### src/rtl/spi_byte_sequencer.sv
// spi_byte_sequencer: host-side byte front end for spi_master.
// The host queues bytes in a TX FIFO and pulses start. The whole queue is then sent
// as one burst, one byte per tx_ready/TX_DV handshake. Every byte returned by
// spi_master is collected in an RX FIFO for the host to drain. A watchdog aborts the
// burst if an expected rx_dv never arrives.
//
//   state   | meaning
//   --------+-------------------------------------------------------------
//   IDLE    | waiting for start; burst length latched from tx_count
//   LOAD    | TX head copied to m_tx_byte and popped
//   ISSUE   | waiting for m_tx_ready; TX_DV raised on the handshake
//   WAIT_RX | watchdog running; waiting for m_rx_dv to capture the reply
//   DONE    | burst finished (normal or abort); done pulses on the way to IDLE
module spi_byte_sequencer #(
   parameter int DEPTH   = 8,
   parameter int AW      = 3,
   parameter int TIMEOUT = 1024
) (
   input  logic          i_clk,
   input  logic          reset,
   input  logic          wr_en,
   input  logic [7:0]    wr_data,
   output logic          tx_full,
   output logic [AW:0]   tx_count,
   input  logic          start,
   output logic          busy,
   output logic          done,
   output logic          timeout_err,
   input  logic          rx_rd_en,
   output logic [7:0]    rx_data,
   output logic          rx_empty,
   output logic          rx_overflow,
   output logic [7:0]    m_tx_byte,
   output logic          m_tx_dv,
   input  logic          m_tx_ready,
   input  logic          m_rx_dv,
   input  logic [7:0]    m_rx_byte
);

   typedef enum logic [2:0] {
      S_IDLE,
      S_LOAD,
      S_ISSUE,
      S_WAIT_RX,
      S_DONE
   } state_t;

   localparam logic [AW:0]   CNT_FULL  = (AW+1)'(DEPTH);
   localparam logic [AW:0]   CNT_ONE   = (AW+1)'(1);
   localparam logic [AW-1:0] PTR_ONE   = AW'(1);
   // Watchdog counts down; reaching zero is the same cycle an up-counter would hit TIMEOUT-1.
   localparam logic [15:0]   WDOG_LOAD = 16'(TIMEOUT - 1);

   state_t        state;
   logic [AW:0]   remaining;
   logic [15:0]   wdog_cnt;

   logic [7:0]    tx_mem [DEPTH];
   logic [AW-1:0] tx_wptr;
   logic [AW-1:0] tx_rptr;
   logic [AW:0]   tx_cnt;
   logic          tx_push;
   logic          tx_pop;

   logic [7:0]    rx_mem [DEPTH];
   logic [AW-1:0] rx_wptr;
   logic [AW-1:0] rx_rptr;
   logic [AW:0]   rx_cnt;
   logic          rx_full;
   logic          rx_push;
   logic          rx_pop;
   logic          rx_write;

   assign tx_full  = (tx_cnt == CNT_FULL);
   assign tx_count = tx_cnt;
   assign tx_push  = wr_en && !tx_full;
   assign tx_pop   = (state == S_LOAD) && (tx_cnt != '0);

   assign rx_full  = (rx_cnt == CNT_FULL);
   assign rx_empty = (rx_cnt == '0);
   assign rx_data  = rx_mem[rx_rptr];
   assign rx_push  = (state == S_WAIT_RX) && m_rx_dv;
   assign rx_pop   = rx_rd_en && !rx_empty;
   // A full RX FIFO still accepts a byte when the host pops in the same cycle.
   assign rx_write = rx_push && (!rx_full || rx_pop);

   // TX FIFO storage; contents are only meaningful between the pointers.
   always_ff @(posedge i_clk) begin
      if (tx_push)
         tx_mem[tx_wptr] <= wr_data;
   end

   // TX FIFO pointers and occupancy.
   always_ff @(posedge i_clk or posedge reset) begin
      if (reset) begin
         tx_wptr <= '0;
         tx_rptr <= '0;
         tx_cnt  <= '0;
      end else begin
         if (tx_push)
            tx_wptr <= tx_wptr + PTR_ONE;
         if (tx_pop)
            tx_rptr <= tx_rptr + PTR_ONE;
         case ({tx_push, tx_pop})
            2'b10:   tx_cnt <= tx_cnt + CNT_ONE;
            2'b01:   tx_cnt <= tx_cnt - CNT_ONE;
            default: tx_cnt <= tx_cnt;
         endcase
      end
   end

   // RX FIFO storage.
   always_ff @(posedge i_clk) begin
      if (rx_write)
         rx_mem[rx_wptr] <= m_rx_byte;
   end

   // RX FIFO pointers, occupancy and sticky overflow flag.
   always_ff @(posedge i_clk or posedge reset) begin
      if (reset) begin
         rx_wptr     <= '0;
         rx_rptr     <= '0;
         rx_cnt      <= '0;
         rx_overflow <= 1'b0;
      end else begin
         if (rx_write)
            rx_wptr <= rx_wptr + PTR_ONE;
         if (rx_pop)
            rx_rptr <= rx_rptr + PTR_ONE;
         if (rx_push && !rx_write)
            rx_overflow <= 1'b1;
         case ({rx_write, rx_pop})
            2'b10:   rx_cnt <= rx_cnt + CNT_ONE;
            2'b01:   rx_cnt <= rx_cnt - CNT_ONE;
            default: rx_cnt <= rx_cnt;
         endcase
      end
   end

   // Burst sequencer with registered handshake and status outputs.
   always_ff @(posedge i_clk or posedge reset) begin
      if (reset) begin
         state       <= S_IDLE;
         remaining   <= '0;
         wdog_cnt    <= '0;
         busy        <= 1'b0;
         done        <= 1'b0;
         m_tx_dv     <= 1'b0;
         m_tx_byte   <= 8'h00;
         timeout_err <= 1'b0;
      end else begin
         done    <= 1'b0;
         m_tx_dv <= 1'b0;
         case (state)
            S_IDLE: begin
               if (start) begin
                  remaining   <= tx_cnt;
                  timeout_err <= 1'b0;
                  busy        <= 1'b1;
                  state       <= (tx_cnt == '0) ? S_DONE : S_LOAD;
               end
            end
            S_LOAD: begin
               m_tx_byte <= tx_mem[tx_rptr];
               state     <= S_ISSUE;
            end
            S_ISSUE: begin
               if (m_tx_ready) begin
                  m_tx_dv  <= 1'b1;
                  wdog_cnt <= WDOG_LOAD;
                  state    <= S_WAIT_RX;
               end
            end
            S_WAIT_RX: begin
               if (m_rx_dv) begin
                  remaining <= remaining - CNT_ONE;
                  wdog_cnt  <= WDOG_LOAD;
                  state     <= (remaining == CNT_ONE) ? S_DONE : S_LOAD;
               end else if (wdog_cnt == '0) begin
                  timeout_err <= 1'b1;
                  state       <= S_DONE;
               end else begin
                  wdog_cnt <= wdog_cnt - 16'd1;
               end
            end
            S_DONE: begin
               done  <= 1'b1;
               busy  <= 1'b0;
               state <= S_IDLE;
            end
            default: begin
               busy  <= 1'b0;
               state <= S_IDLE;
            end
         endcase
      end
   end

endmodule
### config.mk
export PLATFORM = asap7
export DESIGN_NAME = spi_byte_sequencer
export DESIGN_NICKNAME = d
export VERILOG_FILES = /design/src/rtl/spi_byte_sequencer.sv
export SDC_FILE = /design/constraint.sdc
export NUM_CORES = 1
export LEC_CHECK = 0
export BUFFER_PORTS_ARGS = -buffer_cell BUFx2_ASAP7_75t_R
export CORE_ASPECT_RATIO = 0.8
export CORE_MARGIN = 1.2
export CORE_UTILIZATION = 51
export CORNER = TC
export CTS_BUF_LIST = BUFx8_ASAP7_75t_R
export DETAILED_ROUTE_END_ITERATION = 6
export GPL_TIMING_DRIVEN = 1
export PLACE_DENSITY = 0.66
export SYNTH_ARGS = -nofsm -noshare
export SYNTH_HDL_FRONTEND = slang
export SYNTH_SLANG_ARGS = --single-unit
export TNS_END_PERCENT = 5
### constraint.sdc
# times in ps, capacitances in fF
create_clock -name i_clk -period 670 [get_ports i_clk]
set_input_delay 33.5 -clock i_clk [delete_from_list [all_inputs] [get_ports i_clk]]
set_output_delay 33.5 -clock i_clk [all_outputs]
set_load 5 [all_outputs]
## After elaboration in Yosys (flattened, before gate mapping)

Memory sizes are Yosys's and may differ from the RTL's. A register that Yosys moved wholly into a read port is not among the register bits.
Cells that the tools add are included.

| cells by class | value |
|---|---|
| divide/modulo/power cells | 0 |
| bitwise operators | 1 |
| add/sub/neg operators | 10 |
| reduce and logical (&&, ||, !) cells | 26 |
| multipliers | 0 |
| magnitude comparators | 0 |
| mux-type cells | 29 |
| shift operators | 0 |
| equality and inequality tests | 18 |

Operator list:

| cell | number |
|---|---|
| $mux 16 | 3 |
| $pmux 16 s2 | 1 |
| $pmux 4 s2 | 3 |
| $mux 3 | 6 |
| $logic_not 16->1 | 1 |
| $sub 16x1->16 const B | 1 |
| $add 3x1->3 const B | 4 |
| $pmux 3 s4 | 1 |
| $sub 4x1->4 const B | 3 |
| $mux 1 | 11 |
| $reduce_and 3->1 | 3 |
| $add 4x1->4 const B | 2 |
| $eq 4x4->1 const B | 2 |
| $logic_not 4->1 | 2 |
| $mux 4 | 2 |
| $ne 2x2->1 const B | 4 |
| $reduce_bool 2->1 | 4 |
| $eq 3x2->1 const B | 2 |
| $logic_and 1x1->1 | 6 |
| $eq 2x1->1 const B | 2 |
| $eq 2x2->1 const B | 2 |
| $eq 4x1->1 const B | 1 |
| $logic_not 1->1 | 4 |
| $pmux 1 s2 | 2 |
| other kinds (12) | 12 |

| storage, ports and cells | value |
|---|---|
| register bits | 48 |
| output and inout port bits | 27 |
| bits in latches | 0 |
| memory bits (writable) | 128 |
| ROM bits | 0 |
| memories kept | 2 |

Memories:

| memory | depth | bits a word | read ports | clocked after Yosys merged registers in | wr ports | line | source |
|---|---|---|---|---|---|---|---|
| rx_mem | 8 | 8 | 1 | 0 | 1 | 65 | `logic [7:0] rx_mem [DEPTH];` |
| tx_mem | 8 | 8 | 1 | 1 | 1 | 58 | `logic [7:0] tx_mem [DEPTH];` |

## Depth between registers and ports, before layout

| depth | value |
|---|---|
| word-level depth | 7 |
| gate-level depth with buffers | 9 |
| mapped depth without buffers | 7 |

## Worst setup path after synthesis

OpenSTA, ideal clock, no wires.

| timing | value |
|---|---|
| path type | reg2reg |
| start point | register state[2] |
| end point | register rx_cnt[2] |
| data required time | 651.1 ps |
| arrival | 311.9 ps |
| slack | 339.2 ps |
| stages on the path, launching flop included | 10 |
| period minus slack after synthesis | 330.8 ps |
| cells stage by stage | DFFASRHQNx1 INVx4 OR4x2 BUFx6f AND3x1 BUFx2 FAx1 AOI21x1 AO22x1 XNOR2x2 |

| on the way | value |
|---|---|
| word-level cells in the longest chain between the ends | 5 |
| elaborated cells between the ends (all ways) | 7 |
| classes of those cells | 3 x eq/ne; 1 x mux; 3 x reduce/logical |

Ends and longest elaborated chain:

| item | line | source |
|---|---|---|
| start: declaration | 54 | `state_t state;` |
| start signal: assignment | 160 | `state <= (tx_cnt == '0) ? S_DONE : S_LOAD;` |
| start signal: assignment | 178 | `state <= (remaining == CNT_ONE) ? S_DONE : S_LOAD;` |
| $eq 3x2->1 (*) | 82 | `assign rx_push = (state == S_WAIT_RX) && m_rx_dv;` |
| $logic_and 1x1->1 (*) | 82 |  |
| $logic_and 1x1->1 (*) | 85 | `assign rx_write = rx_push && (!rx_full \|\| rx_pop);` |
| $eq 2x1->1 or $eq 2x2->1 (tied branches) | 132 | `case ({rx_write, rx_pop})` |
| $pmux 4 s2 or $reduce_bool 2->1 (tied branches) | - |  |
| end signal: assignment | 133 | `2'b10: rx_cnt <= rx_cnt + CNT_ONE;` |
| end signal: assignment | 134 | `2'b01: rx_cnt <= rx_cnt - CNT_ONE;` |
| end signal: assignment | 135 | `default: rx_cnt <= rx_cnt;` |
| end: declaration | 68 | `logic [AW:0] rx_cnt;` |

Mark *: on every way between the ends. The rest lies on a longest branch, timed or not.
A chain may end at the register's enable or synchronous reset.

## Worst setup path in the final report

| timing | value |
|---|---|
| start point | register rx_rptr[1] |
| end point | output rx_data[5] |

| on the way | value |
|---|---|
| word-level cells in the longest chain between the ends | 1 |

Ends and longest elaborated chain:

| item | line | source |
|---|---|---|
| start: declaration | 67 | `logic [AW-1:0] rx_rptr;` |
| start signal: assignment | 129 | `rx_rptr <= rx_rptr + PTR_ONE;` |
| $mem_v2 8x8 | - |  |
| end: declaration | 30 | `output logic [7:0] rx_data,` |

Every way passes these cells.

==> results_dict.tcl <==
set metrics [dict create \
    slew_violations 0 \
    numCtsBuffers 17 \
    grtUsageTotal_pct 8.75 \
    drv_cap 0 \
    power_density_nw_per_um2 12400 \
    drt_iter0_drc 233 \
    die-area_um2 343 \
    fin_ws_ps 241 \
    crit_arrival_ps 396 \
    start_kind "flop" \
    htreeDepth 4 \
    netlist_instances 998 \
    period_minus_slack_ps 429 \
    routabilityCongestion 0.554 \
    rsz0062_at_grt "false" \
    nFillCells 1384 \
    dr.pass1.iters 4 \
    grt_max_degree 68 \
    dp_hpwl_um 1640 \
    postCtsSetupBuffers 0 \
    grt_remaining_overflow 0 \
    layout_worst_path_cycle_share_pct 64.0 \
    core_um2 252 \
    postPlaceCellArea_um2 136 \
    cts_buffer_depth 2 \
    clk_pin_slew_ps 24 \
    status "finished clean" \
    drc 0 \
    synth_area_um2 132 \
    fp.dieW_um 20.4 \
    crit_type "flop to output port" \
    yosys_register_bits 184 \
    rows 52 \
    clock-sinks 184 \
    dp.cells 1144 \
    ys_seq_area_share_pct 44.2 \
    finClkSkew_ps 5.61 \
    insertion_delay_ps 66 \
    worstMarginPinSlew_ps 242 \
    yosysWarnings 1 \
    slew_headroom_pct 24.2 \
    final_cell_area_um2 142 \
    cts-root-buf "BUFx8" \
    initial_core_util_pct 52.6 \
    final_cell_count_no_fill 1186 \
    crit_fanout 35 \
    io_pins 50 \
    p_leak_nw 104 \
    place_ws_ps 301 \
    fp.dieH_um 16.8 \
    cts_tree "done" \
    worstSetupEndpointType "output port" \
    nNetsFinal 1093 \
    syn-mean-instance-area_um2 0.133 \
    ir_worst_vdd_mv 2.74 \
    portBuffers 49 \
    wl_um 2440 \
    antenna_cells 0 \
    grt_pass1_wl_um 3900 \
    drive_gt1_share_pct 27.4 \
    vias 8677 \
    cts_resized 0 \
    setup_viol 0 \
    wl_per_cell_um 2.05 \
    synth_cell_types 37 \
    ant_nets 0 \
    hold_class "primary input to flop" \
    via_per_inst 7.32 \
    required_ps 637 \
    syn_to_final_growth_pct 7.48 \
    setup_tns_ps 0 \
    max_clock_freq_mhz 2330 \
    hold_viol 0 \
    grt_pass1_vias 7551 \
]
==> final cells by class <==
cell class / count / area (um2) / area share (%)
multi-input combinational: 633 / 62.6 / 44.0
inverter: 115 / 5.10 / 3.59
clock inverter: 15 / 3.05 / 2.14
timing repair buffer: 62 / 4.56 / 3.21
sequential: 184 / 58.6 / 41.1
clock buffer: 17 / 2.97 / 2.09
tap: 104 / 3.03 / 2.13
tie: 56 / 2.45 / 1.72
==> kinds of logic (layout without fill, tap and decap cells) <==
logic type / after synthesis / count (layout) / share of synthesized area [%]
compound gates: 285 / 285 / 22.4
simple gates: 329 / 329 / 22.5
fa+ha+maj: 1 / 1 / 0.154
buf+inv: 180 / 209 / 8.48
other cells: 1 / 56 / 0.0330
flops: 184 / 184 / 44.2
xor+xnor: 18 / 18 / 2.18
==> report_power, final <==
part	internal, W	switching (W)	leakage, nW
clock	0.000102	0.000135	6.14
sequential	0.000572	0.000137	39.0
combinational	0.000420	0.000393	59.3
total	0.00109	0.000665	104
==> final timing paths <==
kind | start | end | slack, ps | cells after the start
setup / recovery | rx_rptr[1] | rx_data[5] | 241 | 6
hold / removal | m_rx_byte[5] | rx_mem[3][5] | 1 | 2
setup reg to reg | state[1] | rx_mem[6][5] | 298 | 4
hold reg to reg | wdog_cnt[15] | wdog_cnt[15] | 54 | 1
max in group asynchronous | reset | wdog_cnt[13] | 595 | 2
min in group asynchronous | reset | wdog_cnt[7] | 24 | 2
==> placed cells by master (no fill, tap or decap), types with 4 or more instances in the layout <==
cell           n
DFFASRHQNx1   56
AND2x2         7
INVx1        112
AOI21x1        6
BUFx8         17
OR2x2         14
BUFx2         59
XOR2x2         4
XNOR2x2       14
AOI211x1       4
OAI21x1       19
TIEHIx1       56
OR3x1         37
NOR2x1        47
AND4x1        24
OR4x1          6
NAND2x1      138
AND5x1         5
AO21x1        90
DFFHQNx1     128
AND3x1        40
OR5x1          7
OA21x2        92
OA211x2       66
==> critical path: stages, from the launching register on <==
cell,delay (ps)
DFFASRHQNx1,56
BUFx3,47
INVx1,76
OA211x2,67
OR3x1,31
OA21x2,18
BUFx2,27
==> flip-flops by register name (all words and copies together), names as in the netlist, 4 cells and up <==
name and count:
tx_count 4, rx_mem 64, rx_cnt 4, tx_mem 64, remaining 4, m_tx_byte 8, wdog_cnt 16
==> synth_stat cells, drive strengths merged <==
master / count / area, um2
DFFHQN: 128 / 37.3
OAI21: 19 / 2.22
AO32: 1 / 0.117
OAI22: 2 / 0.292
NAND3: 3 / 0.481
OR5: 7 / 0.816
OA21: 92 / 9.39
AND4: 24 / 2.45
AND2: 7 / 0.612
AO21: 90 / 7.87
AND3: 40 / 3.50
OR4: 7 / 0.729
NOR2: 47 / 4.11
INV: 115 / 5.09
OA33: 1 / 0.146
AO22: 3 / 0.394
OR2: 14 / 1.22
OA211: 66 / 7.70
AOI211: 4 / 0.700
BUF: 65 / 6.14
AOI21: 6 / 0.700
XNOR2: 14 / 2.25
FA: 1 / 0.204
XOR2: 4 / 0.642
NAND2: 138 / 12.1
OR3: 37 / 3.24
AO221: 1 / 0.146
TIEHI: 1 / 0.0437
AND5: 5 / 0.583
DFFASRHQN: 56 / 21.2
==> routing by layer <==
layer  routed length (um)  vias up  GRT usage (%)  share of wire, %
M1                      -     3453              -                 -
M2                   1160     4785           24.5                47
M3                   1060      387           15.0                44
M4                    179       52           2.03               7.3
M5                     40        0           1.66               1.6
M6                      0        0              0                 0
M7                      0        -              0                 0
==> metrics by stage <==
stage               power [W]  util [%]  hold WS (ps)
detailed placement    0.00153      53.9          55.1
global placement      0.00153      53.9          55.2
finish                0.00176      56.5          1.28
CTS                   0.00176      56.4        0.0136
global route          0.00182      56.5         0.124
floorplan             0.00145         -          41.7
==> what timing repair did <==
| item | CTS | global route |
|---|---|---|
| hold buffers | 7 | 3 |
| setup endpoints to repair | 0 | 0 |
| endpoints found under the hold margin | 19 | 8 |
Power figures use the tool's default switching activity.
